[config.mk]
export PLATFORM = ihp-sg13g2
export DESIGN_NAME = cmp_verdict_debouncer
export DESIGN_NICKNAME = d
export VERILOG_FILES = /design/src/rtl/cmp_verdict_debouncer.sv
export SDC_FILE = /design/constraint.sdc
export NUM_CORES = 1
export LEC_CHECK = 0
export ABC_AREA = 1
export BUFFER_PORTS_ARGS = -buffer_cell sg13g2_buf_2
export CORE_MARGIN = 18
export CORE_UTILIZATION = 44
export DETAILED_ROUTE_END_ITERATION = 6
export HOLD_SLACK_MARGIN = 0.12
export PLACE_DENSITY = 0.87
export SLEW_MARGIN = 20
export SYNTH_ARGS = -nofsm -noshare
export SYNTH_HDL_FRONTEND = slang
export SYNTH_SLANG_ARGS = --single-unit
[constraint.sdc]
create_clock -name clk -period 1.35 [get_ports clk]
set_clock_uncertainty 0.05 [all_clocks]
set_input_delay 0.135 -clock clk [delete_from_list [all_inputs] [get_ports clk]]
set_output_delay 0.135 -clock clk [all_outputs]
set_load 0.03 [all_outputs]
[src/rtl/cmp_verdict_debouncer.sv]
// ---------------------------------------------------------------------------
// cmp_verdict_debouncer
//
// Purpose:
//   Turns the per-sample gt/lt/eq flags of an 8-bit magnitude comparator into
//   a stable, debounced verdict. A new outcome is adopted only after RUN_LEN
//   consecutive valid samples agree on it. Cycles with in_valid=0 are ignored
//   and do not break a run. Illegal flag combinations are discarded, restart
//   the current run and set a sticky error flag.
//
// Optional feature (macro CMP_HIST_EN):
//   When defined, per-outcome saturating histogram counters are built.
//   When undefined, gt_cnt/lt_cnt/eq_cnt are tied to zero.
//
// Parameters:
//   RUN_LEN  consecutive agreeing samples needed to change the verdict (>=1)
//   CNT_W    width of the per-outcome counters
//
// Ports:
//   clk            in   1      rising-edge clock
//   rst            in   1      asynchronous active-high reset
//   clear          in   1      synchronous soft reset, same effect as rst
//   in_valid       in   1      gt_in/lt_in/eq_in carry a sample this cycle
//   gt_in          in   8      comparator A_gt_B vector
//   lt_in          in   8      comparator A_lt_B vector
//   eq_in          in   8      comparator A_equal_B vector
//   verdict        out  2      00 none, 01 LT, 10 GT, 11 EQ
//   verdict_valid  out  1      a verdict has been locked since reset/clear
//   verdict_chg    out  1      one-cycle pulse when the verdict changes
//   fsm_state      out  2      00 UNLOCKED, 01 QUALIFY, 10 LOCKED
//   err_sticky     out  1      an illegal flag combination has been seen
//   gt_cnt         out  CNT_W  legal GT samples, saturating
//   lt_cnt         out  CNT_W  legal LT samples, saturating
//   eq_cnt         out  CNT_W  legal EQ samples, saturating
// ---------------------------------------------------------------------------
module cmp_verdict_debouncer #(
    parameter int RUN_LEN = 4,
    parameter int CNT_W   = 16
) (
    input  logic             clk,
    input  logic             rst,
    input  logic             clear,
    input  logic             in_valid,
    input  logic [7:0]       gt_in,
    input  logic [7:0]       lt_in,
    input  logic [7:0]       eq_in,
    output logic [1:0]       verdict,
    output logic             verdict_valid,
    output logic             verdict_chg,
    output logic [1:0]       fsm_state,
    output logic             err_sticky,
    output logic [CNT_W-1:0] gt_cnt,
    output logic [CNT_W-1:0] lt_cnt,
    output logic [CNT_W-1:0] eq_cnt
);

    localparam int RC_W = $clog2(RUN_LEN + 1);
    localparam logic [RC_W-1:0] RUN_ONE  = RC_W'(1);
    localparam logic [RC_W-1:0] RUN_DONE = RC_W'(RUN_LEN);

    typedef enum logic [1:0] {
        UNLOCKED = 2'b00,
        QUALIFY  = 2'b01,
        LOCKED   = 2'b10
    } state_t;

    localparam logic [1:0] O_NONE = 2'b00;
    localparam logic [1:0] O_LT   = 2'b01;
    localparam logic [1:0] O_GT   = 2'b10;
    localparam logic [1:0] O_EQ   = 2'b11;

    // Registered state
    state_t          state;
    logic [1:0]      candidate;
    logic [RC_W-1:0] run_cnt;

    // Next-state values
    state_t          state_nxt;
    logic [1:0]      candidate_nxt;
    logic [RC_W-1:0] run_cnt_nxt;
    logic [1:0]      verdict_nxt;
    logic            verdict_valid_nxt;
    logic            verdict_chg_nxt;
    logic            err_sticky_nxt;

    // Flag decode
    logic       upper_zero;
    logic [2:0] bit0s;
    logic       legal;
    logic [1:0] outcome;
    logic       take;       // a legal sample is consumed this cycle

    assign upper_zero = ~|{gt_in[7:1], lt_in[7:1], eq_in[7:1]};
    assign bit0s      = {gt_in[0], lt_in[0], eq_in[0]};
    assign legal      = upper_zero &&
                        (bit0s == 3'b100 || bit0s == 3'b010 || bit0s == 3'b001);
    assign outcome    = gt_in[0] ? O_GT : (lt_in[0] ? O_LT : O_EQ);
    assign take       = in_valid && legal && !clear;

    // Run length the candidate reaches if this sample extends or restarts it.
    logic [RC_W-1:0] run_tmp;

    // NOTE: every combinational output is given a default before any branch,
    // so no path leaves a signal unassigned and no latch can be inferred.
    always_comb begin
        state_nxt         = state;
        candidate_nxt     = candidate;
        run_cnt_nxt       = run_cnt;
        verdict_nxt       = verdict;
        verdict_valid_nxt = verdict_valid;
        verdict_chg_nxt   = 1'b0;
        err_sticky_nxt    = err_sticky;
        run_tmp           = '0;

        if (clear) begin
            state_nxt         = UNLOCKED;
            candidate_nxt     = O_NONE;
            run_cnt_nxt       = '0;
            verdict_nxt       = O_NONE;
            verdict_valid_nxt = 1'b0;
            err_sticky_nxt    = 1'b0;
        end else if (in_valid && !legal) begin
            // Illegal sample: discard it and restart any run in progress.
            err_sticky_nxt = 1'b1;
            run_cnt_nxt    = '0;
            candidate_nxt  = O_NONE;
            state_nxt      = verdict_valid ? LOCKED : UNLOCKED;
        end else if (in_valid) begin
            if (state == QUALIFY && outcome == verdict) begin
                // Challenger abandoned: the current verdict is confirmed again.
                state_nxt     = LOCKED;
                run_cnt_nxt   = '0;
                candidate_nxt = O_NONE;
            end else if (state != LOCKED || outcome != verdict) begin
                if (state != LOCKED && outcome == candidate)
                    run_tmp = run_cnt + RUN_ONE;
                else
                    run_tmp = RUN_ONE;

                if (run_tmp == RUN_DONE) begin
                    verdict_nxt       = outcome;
                    verdict_valid_nxt = 1'b1;
                    verdict_chg_nxt   = 1'b1;
                    state_nxt         = LOCKED;
                    run_cnt_nxt       = '0;
                    candidate_nxt     = O_NONE;
                end else begin
                    candidate_nxt = outcome;
                    run_cnt_nxt   = run_tmp;
                    // A differing sample while locked opens a challenge;
                    // before the first lock the FSM keeps collecting.
                    state_nxt     = (state == UNLOCKED) ? UNLOCKED : QUALIFY;
                end
            end
        end
    end

    // NOTE: sequential state uses non-blocking assignments so every register
    // samples the pre-edge values, independent of statement order.
    always_ff @(posedge clk or posedge rst) begin
        if (rst) begin
            state         <= UNLOCKED;
            candidate     <= O_NONE;
            run_cnt       <= '0;
            verdict       <= O_NONE;
            verdict_valid <= 1'b0;
            verdict_chg   <= 1'b0;
            err_sticky    <= 1'b0;
        end else begin
            state         <= state_nxt;
            candidate     <= candidate_nxt;
            run_cnt       <= run_cnt_nxt;
            verdict       <= verdict_nxt;
            verdict_valid <= verdict_valid_nxt;
            verdict_chg   <= verdict_chg_nxt;
            err_sticky    <= err_sticky_nxt;
        end
    end

    assign fsm_state = state;

`ifdef CMP_HIST_EN
    localparam logic [CNT_W-1:0] CNT_ONE = CNT_W'(1);

    always_ff @(posedge clk or posedge rst) begin
        if (rst) begin
            gt_cnt <= '0;
            lt_cnt <= '0;
            eq_cnt <= '0;
        end else if (clear) begin
            gt_cnt <= '0;
            lt_cnt <= '0;
            eq_cnt <= '0;
        end else if (take) begin
            // Saturate at all-ones rather than wrapping.
            if (outcome == O_GT && gt_cnt != '1) gt_cnt <= gt_cnt + CNT_ONE;
            if (outcome == O_LT && lt_cnt != '1) lt_cnt <= lt_cnt + CNT_ONE;
            if (outcome == O_EQ && eq_cnt != '1) eq_cnt <= eq_cnt + CNT_ONE;
        end
    end
`else
    logic unused_take;
    assign unused_take = take;
    assign gt_cnt = '0;
    assign lt_cnt = '0;
    assign eq_cnt = '0;
`endif

endmodule

==> impl_results.md, run 1 <==
- VDD IR max: 2190 µV
- Layout Nets: 247
- WL/cell: 20.3 µm
- Hold depth: 3
- Class of the worst hold path: in2reg
- Top post-synthesis cells by area: dfrbpq_1, buf_1, nand2_1
- Share of post-route cells with drive strength above 1: 25.3%
- Die width: 103 µm
- Crit path max-delay family: simple AND/OR/NAND/NOR gates
- Run status: finished clean
- Slowest-stage cell, CP: dfrbpq_1
- Maximum level of the CTS H-tree: 1
- Top cell type's share of synthesized area: 29.8%
- Min cycle time layout: 1.14 ns
- Post-CTS Setup Bufs: 0
- Clock sink total: 12
- Syn Std Cell Area: 1970 µm²
- Hold Violations, Final: 0
- Simple logic cell fraction of the synthesized area: 41.0%
- Total grt overflow: 0
- Compound-Gate Fraction of Synth Area: 5.06%
- # Taps: 0
- Distinct cells, synth: 23
- Post-synth top flop: dfrbpq_1
- Starting Density: 46.3%
- Leakage: 127 nW
- Max cap viols: 0
- First-pass GRT wire length: 6.46 mm
- Via count: 976
- Setup crit end kind: flop
- Int Power: 579 µW
- Total CTS buffers: 3
- Drt pass-1 iters: 4
- Post-detail-place hpwl: 3.96 mm
- Worst slew pin tran: 0.220 ns
- Worst-Skew Late Latency: 0.17 ns
- Seq/Total Area, Yosys: 29.8%
- Area growth, synth to finish: 17.8%
- Largest net degree at the start of global routing: 9
- DIE HEIGHT: 103 µm
- Mux contribution to synthesized area: 0%
- RSZ-0062 raised after global routing: no
- Routability cong.: 0.547
- Die ar.: 10600 µm²
- Share of total power in sequential cells: 62.1%
- Final worst-path cycle share: 84.2%
- Worst path buffer plus inverter count: 1
- Post-synthesis cell count: 179
- Worst path max stage delay: 0.22 ns
- CP Cell Sequence: inv_1 > nand2_1 > nand3_1 > nor2_2 > nand2_2 > nor2b_2 > nor2b_1 > nand3_1 > nand2_1
- Max Slew Vio Count: 0
- # IOs: 83
- Psw: 211 µW
- Largest family of logic cells by synthesized area: simple AND/OR/NAND/NOR gates
- XOR/XNOR share of the synthesized area: 2.21%
- Final setup violation count: 0
- Core area: 4260 µm²
- Vias in the first global route: 1005
- Critical path class: reg2reg
- Port Buffer Count: 34
- Worst Path Max Fanout: 4
- Clock buffer depth: 2
- Clock transition at the registers of the reported paths: 0.06 ns
- Critical Path Stages: 9
- CTS tree: done
- Remaining antenna violation count: 0
- CP startpoint kind: flop
- Achievable frequency: 880 MHz
- Largest area contributor in the netlist: dfrbpq_1
- Worst reg2reg path depth: 9
- Syn_area_per_cell: 11.0 µm²
- Residual DRC count: 0
- Tot GR Track Use: 5.57%
- Combinational cell fraction of total power: 23.8%
- Clk pwr share: 14.0%
- Initial antenna violation count: 0
- Antenna diode count: 0
- Max-fanout violation count: 0
- Total Wirelength: 4.40 mm
- Switching Share: 26.7%
- Root Buffer: buf_2
- Critical path arrival: 1.14 ns
- Worst endpoint required time: 1.35 ns
- Post-Route Utilization: 54.6%
- Initial DRC Count: 77
- PwrDens: 340 nW/µm²
- Max_slew headroom: 91.2%
- Synth warn: 1
- DR vias/cell: 4.50
- Sum Neg Setup Slack: 0 ns
- Cell Rows: 17
- Flops & latches, synth: 12
==> cells in the mapped netlist, types with 5 or more instances <==
cell type and n:
a21oi_1 6, nor3_1 6, buf_1 48, nor2_2 8, nand2_2 7, inv_1 12
nand2_1 23, nand3_1 15, nor2_1 17, nor2b_1 5, dfrbpq_1 12
==> worst min-delay path, stage by stage <==
cell	delay, ns
buf_2	0.09
nand2_2	0.06
a21oi_1	0.06
==> what timing repair did <==
item / 4_1_cts / 5_1_grt
hold buffers: 1 / 0
hold endpoints to repair: 3 / 0
resized for setup: 0 / 0
==> state kept, by name (all words and copies together), names as in the netlist <==
register,flops
run_cnt,3
candidate,2
fsm_state,2
verdict,2
err_sticky,1
verdict_chg,1
verdict_valid,1
==> power by group through the flow <==
stage | Sequential (mW) | Combinational (mW) | Clock [mW]
after floorplan | 0.502 | 0.155 | 0
after global placement | 0.500 | 0.178 | 0
after detailed placement | 0.500 | 0.179 | 0
after CTS | 0.490 | 0.181 | 0.117
after global routing | 0.490 | 0.204 | 0.129
final | 0.491 | 0.188 | 0.111
==> logic make-up after synthesis <==
family	count (synthesis)
other cells	1
simple gates	92
buf+inv	61
xor+xnor	3
compound gates	10
flops	12
==> final timing paths <==
kind | from | end | slack, ns
max | fsm_state[0] | verdict[0] | 0.21
min | in_valid | err_sticky | 0.16
max reg2reg | fsm_state[0] | verdict[0] | 0.21
min reg2reg | run_cnt[2] | run_cnt[2] | 0.23
max in group asynchronous | rst | fsm_state[0] | 0.77
min in group asynchronous | rst | candidate[0] | 0.19
==> metal layers <==
metal	share of wire (%)	wire length, µm	global-route usage, %	up-vias
Metal4	1.0	44	0	0
Metal3	44	1930	8.83	14
Metal1	-	-	-	559
Metal5	0	0	0	-
Metal2	55	2420	14.1	403
==> area by class of cell <==
type	count	area, µm²
Sequential cell	12	588
Fill cell	261	1930
Timing Repair Buffer	36	332
Inverter	13	76.2
Multi-Input combinational cell	105	953
Tie cell	48	348
Clock buffer	3	27.2
==> cells in the final DEF, fill, tap and decap left out, types with 2 or more instances in the layout <==
| master | n |
|---|---|
| nand4_1 | 2 |
| nand3b_1 | 2 |
| xor2_1 | 2 |
| nand2_1 | 23 |
| nand2b_1 | 3 |
| inv_1 | 12 |
| dfrbpq_1 | 12 |
| nor3_1 | 6 |
| nor2_1 | 17 |
| nand2_2 | 7 |
| tielo | 48 |
| o21ai_1 | 2 |
| nand3_1 | 15 |
| nor2_2 | 8 |
| nor4_1 | 3 |
| nor2b_1 | 5 |
| a21oi_1 | 6 |
| buf_2 | 37 |
==> stage by stage <==
step / setup WS, ns / std cells / hold WS (ns) / area (µm²) / power (mW)
detailed placement: 0.127 / 213 / 0.217 / 2280 / 0.679
floorplan: 0.282 / 226 / 0.138 / 2310 / 0.657
global placement: 0.141 / 213 / 0.216 / 2280 / 0.677
CTS: 0.206 / 217 / 0.147 / 2320 / 0.789
global route: 0.0915 / 217 / 0.157 / 2320 / 0.823
finish: 0.214 / 217 / 0.156 / 2320 / 0.790
(Power assumes the default switching activity.)
==> inputs of run 2 (changes only) <==
--- a/config.mk
+++ b/config.mk
@@ -8,10 +8,10 @@
 export ABC_AREA = 1
 export BUFFER_PORTS_ARGS = -buffer_cell sg13g2_buf_2
 export CORE_MARGIN = 18
-export CORE_UTILIZATION = 44
+export CORE_UTILIZATION = 40
 export DETAILED_ROUTE_END_ITERATION = 6
 export HOLD_SLACK_MARGIN = 0.12
-export PLACE_DENSITY = 0.87
+export PLACE_DENSITY = 0.84
 export SLEW_MARGIN = 20
 export SYNTH_ARGS = -nofsm -noshare
 export SYNTH_HDL_FRONTEND = slang
==> constraint.sdc (replaced) <==
create_clock -name clk -period 1 [get_ports clk]
set_clock_uncertainty 0.05 [all_clocks]
set_input_delay 0.1 -clock clk [delete_from_list [all_inputs] [get_ports clk]]
set_output_delay 0.1 -clock clk [all_outputs]
set_load 0.03 [all_outputs]
==> run 2 against run 1 <==
The flow now finishes with violations (setup timing). Largest power group unchanged. Final area rose by 19%. Worst hold slack better by 0.024 ns. Sequential power increased by 36%. Cell count rose by 21%. Highest routed layer unchanged.
==> impl_results.md, run 2 (synthesis gave the netlist of run 1 again) <==
- Max-fanout violation count: 0 (unchanged)
- Final WS setup: -0.0443 ns (-0.258 ns)
- Achievable frequency: 958 MHz (+8.8%)
- Tot GR Track Use: 6.24% (+0.67 points)
- RSZ-0062 raised after global routing: yes
- Largest register FFs: 3 (unchanged)
- # Taps: 0 (unchanged)
- Total grt overflow: 0 (unchanged)
- DR vias/cell: 4.49 (-0.16%)
- Clock transition at the registers of the reported paths: 0.04 ns (-0.02 ns)
- Root Buffer: buf_4
- Fillcell total: 287 (+10%)
- Worst Hold Path EP: candidate[0]
- Largest net degree at the start of global routing: 9 (unchanged)
- Initial DRC Count: 65 (-16%)
- Top reg by flops: run_cnt
- WL Metal3: 2.19 mm (+13%)
- Area growth, synth to finish: 40.6%
- Max_slew headroom: 91.5% (+0.23 points)
- Clock buffer depth: 2 (unchanged)
- Run status: finished with violations
- PwrDens: 427 nW/µm² (+25%)
- Post-Route Utilization: 58.5% (+3.9 points)
- Routed wl Metal4: 283 µm (+540%)
- Hold Violations, Final: 0 (unchanged)
- CP startpoint kind: flop
- Dpl cells: 249 (+17%)
- Die width: 106 µm (+3.2%)
- R2R Setup Slk: -0.04 ns (-0.26 ns)
- Remaining antenna violation count: 0 (unchanged)
- Final worst-path cycle share: 104% (+20 points)
- # IOs: 83 (unchanged)
- Maximum level of the CTS H-tree: 1 (unchanged)
- Worst slew pin tran: 0.214 ns (-0.00574 ns)
- Worst hold start: in_valid
- Max Slew Vio Count: 0 (unchanged)
- Worst-Skew Late Latency: 0.17 ns (about the same)
- Leakage: 131 nW (+3.0%)
- Min cycle time layout: 1.04 ns (-0.0921 ns)
- Vias in the first global route: 1201 (+20%)
- Layout Nets: 292 (+18%)
- Most frequent cells in the layout: tielo, buf_1, buf_2
- Final setup violation count: 8 (+8)
- Initial antenna violation count: 0 (unchanged)
- Max cap viols: 0 (unchanged)
- Total CTS buffers: 3 (unchanged)
- Die ar.: 11300 µm² (+6.5%)
- Commonest non-fill, non-tap cell in the layout: tielo
- Post-detail-place hpwl: 4.23 mm (+6.8%)
- DIE HEIGHT: 106 µm (+3.2%)
- Critical path arrival: 1.05 ns (-0.09 ns)
- Hold depth: 4 (+1)
- Worst endpoint required time: 1.01 ns (-0.34 ns)
- First-pass GRT wire length: 7.60 mm (+18%)
- Antenna diode count: 0 (unchanged)
- Setup crit end kind: flop
- VDD IR max: 3010 µV (+38%)
- Metal2 WL: 2.63 mm (+8.5%)
- WL/cell: 19.4 µm (-4.2%)
- Hold_ws: 0.179 ns (+0.0237 ns)
- Starting Density: 41.6% (-4.7 points)
- Residual DRC count: 0 (unchanged)
- Drt pass-1 iters: 4 (unchanged)
- Worst reg2reg path depth: 9 (unchanged)
- Routability cong.: 0.533 (-2.5%)
- Class of the worst hold path: in2reg
- Failing checks: setup timing
- Via count: 1181 (+21%)
- CTS tree: done
- R2r startpoint: verdict[1]
- Clock sink total: 12 (unchanged)
- Total Wirelength: 5.11 mm (+16%)
- Setup WS pre-CTS: -0.147 ns (-0.274 ns)
- Cell Rows: 18 (+1)
- Post-route insts no fill: 263 (+21%)
- Power Total: 1.18 mW (+50%)
- Share of post-route cells with drive strength above 1: 29.7% (+4.3 points)
- Port Buffer Count: 34 (unchanged)
- Reg-to-reg endpoint: fsm_state[1]
- Worst Path Max Fanout: 6 (+2)
- Critical path class: reg2reg
- Core area: 4740 µm² (+11%)
[run 2: through the flow]
step           instance area [µm²]  TNS (ns)
2_1_floorplan                 2320         0
3_3_place_gp                  2550     -1.01
3_5_place_dp                  2550     -1.30
4_1_cts                       2710   -0.0395
5_1_grt                       2770     -1.19
6_report                      2770    -0.200
[run 2: critical path, cell delays in order, from the launching register on]
cell and delay, ns:
dfrbpq_2 0.19, xor2_1 0.11, nor2_2 0.09, nand2b_1 0.09
nand2_2 0.05, inv_2 0.04, nor2_2 0.16, nor2_2 0.08
nand2_2 0.03, nand2_1 0.04
[run 2: worst max path at each step]
stage / start / slack (ns) / end / depth (start not counted)
after floorplan: fsm_state[0] / 0.00009 / verdict[1] / 9
after global placement: gt_in[0] / -0.13 / fsm_state[1] / 11
after detailed placement: eq_in[2] / -0.15 / run_cnt[0] / 10
after CTS: candidate[0] / -0.02 / verdict[1] / 8
after global routing: verdict[0] / -0.15 / run_cnt[0] / 8
final: verdict[1] / -0.04 / fsm_state[1] / 9
[run 2: layout make-up]
class | count | area (µm²) | share of cell area, %
flip-flops and latches | 12 | 595 | 21.5
repair buffers | 81 | 688 | 24.8
inverters | 13 | 79.8 | 2.88
clock buffers | 4 | 50.8 | 1.83
tie cells | 48 | 348 | 12.6
multi-input cells | 105 | 1010 | 36.5
[run 2: timing repair]
item / 4_1_cts / 5_1_grt
setup endpoints to repair: 8 / 11
resized for setup: 7 / 11
hold endpoints to repair: 3 / 0
setup buffers: 4 / 7
pin swaps: 11 / 15
hold buffers: 3 / 0
[run 2: layer usage]
metal	share of wire (%)	track usage, %	vias to the layer above
Metal5	0	0	-
Metal4	5.5	0	0
Metal3	43	9.79	45
Metal2	52	15.9	483
Metal1	-	-	653
[run 2: power breakdown]
group | switching, mW | internal [mW]
sequential | 0.00555 | 0.663
clock | 0.0929 | 0.121
combinational | 0.209 | 0.0914
==> inputs of run 3 (changes only) <==
--- a/config.mk
+++ b/config.mk
@@ -5,13 +5,13 @@
 export SDC_FILE = /design/constraint.sdc
 export NUM_CORES = 1
 export LEC_CHECK = 0
-export ABC_AREA = 1
+export ABC_AREA = 0
 export BUFFER_PORTS_ARGS = -buffer_cell sg13g2_buf_2
-export CORE_MARGIN = 18
-export CORE_UTILIZATION = 40
+export CORE_MARGIN = 24
+export CORE_UTILIZATION = 39
 export DETAILED_ROUTE_END_ITERATION = 6
 export HOLD_SLACK_MARGIN = 0.12
-export PLACE_DENSITY = 0.84
+export PLACE_DENSITY = 0.83
 export SLEW_MARGIN = 20
 export SYNTH_ARGS = -nofsm -noshare
 export SYNTH_HDL_FRONTEND = slang
==> run 3 against run 2 <==
The run still ends with setup timing unresolved. Utilization rose by 1.3 points. Combinational power down 20%. Worst hold slack got worse by 0.025 ns. Clock power fell by 18%. Clock-buffer cell count unchanged. Largest power group unchanged.
==> impl_results.md, run 3 <==
- Placed cell area: 2420 µm² (-5.1%)
- Setup crit end kind: flop
- Hold Violations, Final: 0 (unchanged)
- Min cycle time layout: 1.26 ns (+0.213 ns)
- # Taps: 0 (unchanged)
- Total grt overflow: 0 (unchanged)
- Tot GR Track Use: 5.65% (-0.59 points)
- Switching Share: 26.5% (+0.51 points)
- Leakage: 124 nW (-5.2%)
- Run status: finished with violations
- Class of the worst hold path: in2reg
- Die ar.: 13800 µm² (+22%)
- Metal2 WL: 3.34 mm (+27%)
- Achievable frequency: 795 MHz (-17%)
- Combinational cell fraction of total power: 22.5% (-2.9 points)
- Final WS setup: -0.257 ns (-0.213 ns)
- Post-synthesis cell count: 154 (-14%)
- Final setup violation count: 11 (+3)
- WL/cell: 24.9 µm (+28%)
- Max Slew Vio Count: 0 (unchanged)
- Most frequent cells in the layout: tielo, buf_2, buf_1
- Clock transition at the registers of the reported paths: 0.07 ns (+0.03 ns)
- Synth warn: 1 (unchanged)
- Commonest cells post-synth: buf_1, dfrbpq_1, o21ai_1, nand2b_1, nor2_1
- Core area: 4440 µm² (-6.2%)
- Port Buffer Count: 34 (unchanged)
- Seq/Total Area, Yosys: 31.4% (+1.6 points)
- Syn_area_per_cell: 12.2 µm² (+10%)
- Top post-synthesis cells by area: dfrbpq_1, buf_1, o21ai_1
- Post-synth top flop: dfrbpq_1
- Worst Path Max Fanout: 3 (-3)
- Remaining antenna violation count: 0 (unchanged)
- Max cap viols: 0 (unchanged)
- Largest area contributor in the netlist: dfrbpq_1
- Worst endpoint required time: 0.98 ns (-0.03 ns)
- Maximum level of the CTS H-tree: 1 (unchanged)
- Die width: 117 µm (+10%)
- Power Total: 1.06 mW (-10%)
- DIE HEIGHT: 117 µm (+10%)
- CTS tree: done
- Routed wl Metal4: 404 µm (+43%)
- Clk pwr share: 16.6% (-1.5 points)
- Share of post-route cells with drive strength above 1: 27.5% (-2.2 points)
- Top reg by flops: run_cnt
- DR vias/cell: 4.82 (+7.4%)
- Worst slew pin tran: 0.200 ns (-0.0139 ns)
- Top cell type's share of synthesized area: 31.4% (+1.6 points)
- First-pass GRT wire length: 8.36 mm (+9.9%)
- Flops & latches, synth: 12 (unchanged)
- Failing checks: setup timing
- Max_slew headroom: 92.0% (+0.56 points)
- Initial DRC Count: 131 (+100%)
- Psw: 282 µW (-8.2%)
- Distinct cells, synth: 25 (+8.7%)
- Clock buffer depth: 2 (unchanged)
- Clock sink total: 12 (unchanged)
- Max-fanout violation count: 0 (unchanged)
- Critical path class: in2reg
- Share of total power in sequential cells: 60.9% (+4.4 points)
- Total CTS buffers: 3 (unchanged)
- Final worst-path cycle share: 126% (+21 points)
- Commonest non-fill, non-tap cell in the layout: tielo
- Largest register FFs: 3 (unchanged)
- Cell Rows: 17 (-1)
- RSZ-0062 raised after global routing: yes
- # IOs: 83 (unchanged)
- Via count: 1157 (-2.0%)
- VDD IR max: 4100 µV (+36%)
- Root Buffer: buf_2
- R2R Setup Slk: -0.25 ns (-0.21 ns)
- CP startpoint kind: primary input
- Area growth, synth to finish: 41.9%
- Vias in the first global route: 1134 (-5.6%)
- WL Metal3: 2.24 mm (+2.2%)
- Starting Density: 42.2% (+0.51 points)
- Layout Nets: 269 (-7.9%)
- Syn Std Cell Area: 1870 µm² (-5.1%)
- Final Cell Area: 2660 µm² (-4.2%)
- PwrDens: 401 nW/µm² (-6.1%)
- Post-detail-place hpwl: 4.94 mm (+17%)
- Int Power: 783 µW (-11%)
- Largest net degree at the start of global routing: 9 (unchanged)
- Critical path arrival: 1.24 ns (+0.19 ns)
- Total Wirelength: 5.98 mm (+17%)
- Worst-Skew Late Latency: 0.18 ns (about the same)
- Antenna diode count: 0 (unchanged)
- Routability cong.: 0.520 (-2.5%)
- Drt pass-1 iters: 4 (unchanged)
- Initial antenna violation count: 0 (unchanged)
- Count leader, synth: buf_1
- Residual DRC count: 0 (unchanged)
## run 3: power by group through the flow
stage	sequential (mW)	combinational, mW	clock (mW)
after global routing	0.646	0.260	0.207
final	0.648	0.240	0.176
after detailed placement	0.662	0.214	0
after CTS	0.647	0.221	0.183
after global placement	0.662	0.210	0
after floorplan	0.664	0.188	0
## run 3: layout make-up
class                           instances  area, µm²
Fill cell                             247       1790
Multi-Input combinational cell         83        898
Timing Repair Buffer                   86        738
Sequential cell                        12        599
Tie cell                               48        348
Inverter                                7       38.1
Clock buffer                            4       34.5
## run 3: routing by layer
layer / vias up / global-route usage [%] / part of all wire [%]
Metal1: 600 / - / -
Metal2: 503 / 16.1 / 56
Metal3: 54 / 7.43 / 37
Metal4: 0 / 0.135 / 6.8
Metal5: - / 0 / 0
## run 3: logic make-up (layout without fill, tap and decap cells)
group                  count (synthesis)  after routing  share of synthesized area, %
XOR/XNOR                               2              2                          1.55
AND/OR/NAND/NOR                       56             56                          30.0
other                                  1             48                         0.388
multiplexers                           2              2                          1.94
buffers and inverters                 58             97                          22.7
flip-flops                            12             12                          31.4
AO/OA/AOI/OAI                         23             23                          12.0
## run 3: per-stage QoR
| stage | setup WS, ns | instances | hold slack [ns] | setup TNS, ns | util (%) |
|---|---|---|---|---|---|
| finish | -0.257 | 240 | 0.154 | -2.05 | 59.8 |
| global route | -0.379 | 240 | 0.152 | -2.95 | 59.8 |
| CTS | -0.175 | 233 | 0.149 | -1.46 | 57.6 |
| detailed placement | -0.370 | 221 | 0.225 | -2.88 | 54.5 |
| global placement | -0.291 | 221 | 0.229 | -2.40 | 54.5 |
| floorplan | -0.176 | 201 | 0.201 | -0.415 | - |
## run 3: critical path, cell delays in order
cell and delay, ns:
buf_2 0.07, nor4_2 0.16, nand4_1 0.14, buf_1 0.11, nor3_2 0.13, buf_1 0.15
nand3b_1 0.16, a21o_1 0.16, o21ai_1 0.06
## run 3: what timing repair did
action	4_1_cts	5_1_grt
hold buffers	2	0
resized for setup	6	12
pin swaps	8	15
setup endpoints to repair	11	11
setup buffers	6	7
endpoints found under the hold margin	3	0
## run 3: path summary, 6_finish.rpt
path / start / endpoint / depth (start not counted)
max: lt_in[5] / candidate[0] / 9
min: in_valid / fsm_state[1] / 5
max reg2reg: candidate[0] / candidate[1] / 9
min reg2reg: err_sticky / err_sticky / 2
max in group asynchronous: rst / err_sticky / 3
min in group asynchronous: rst / fsm_state[1] / 2
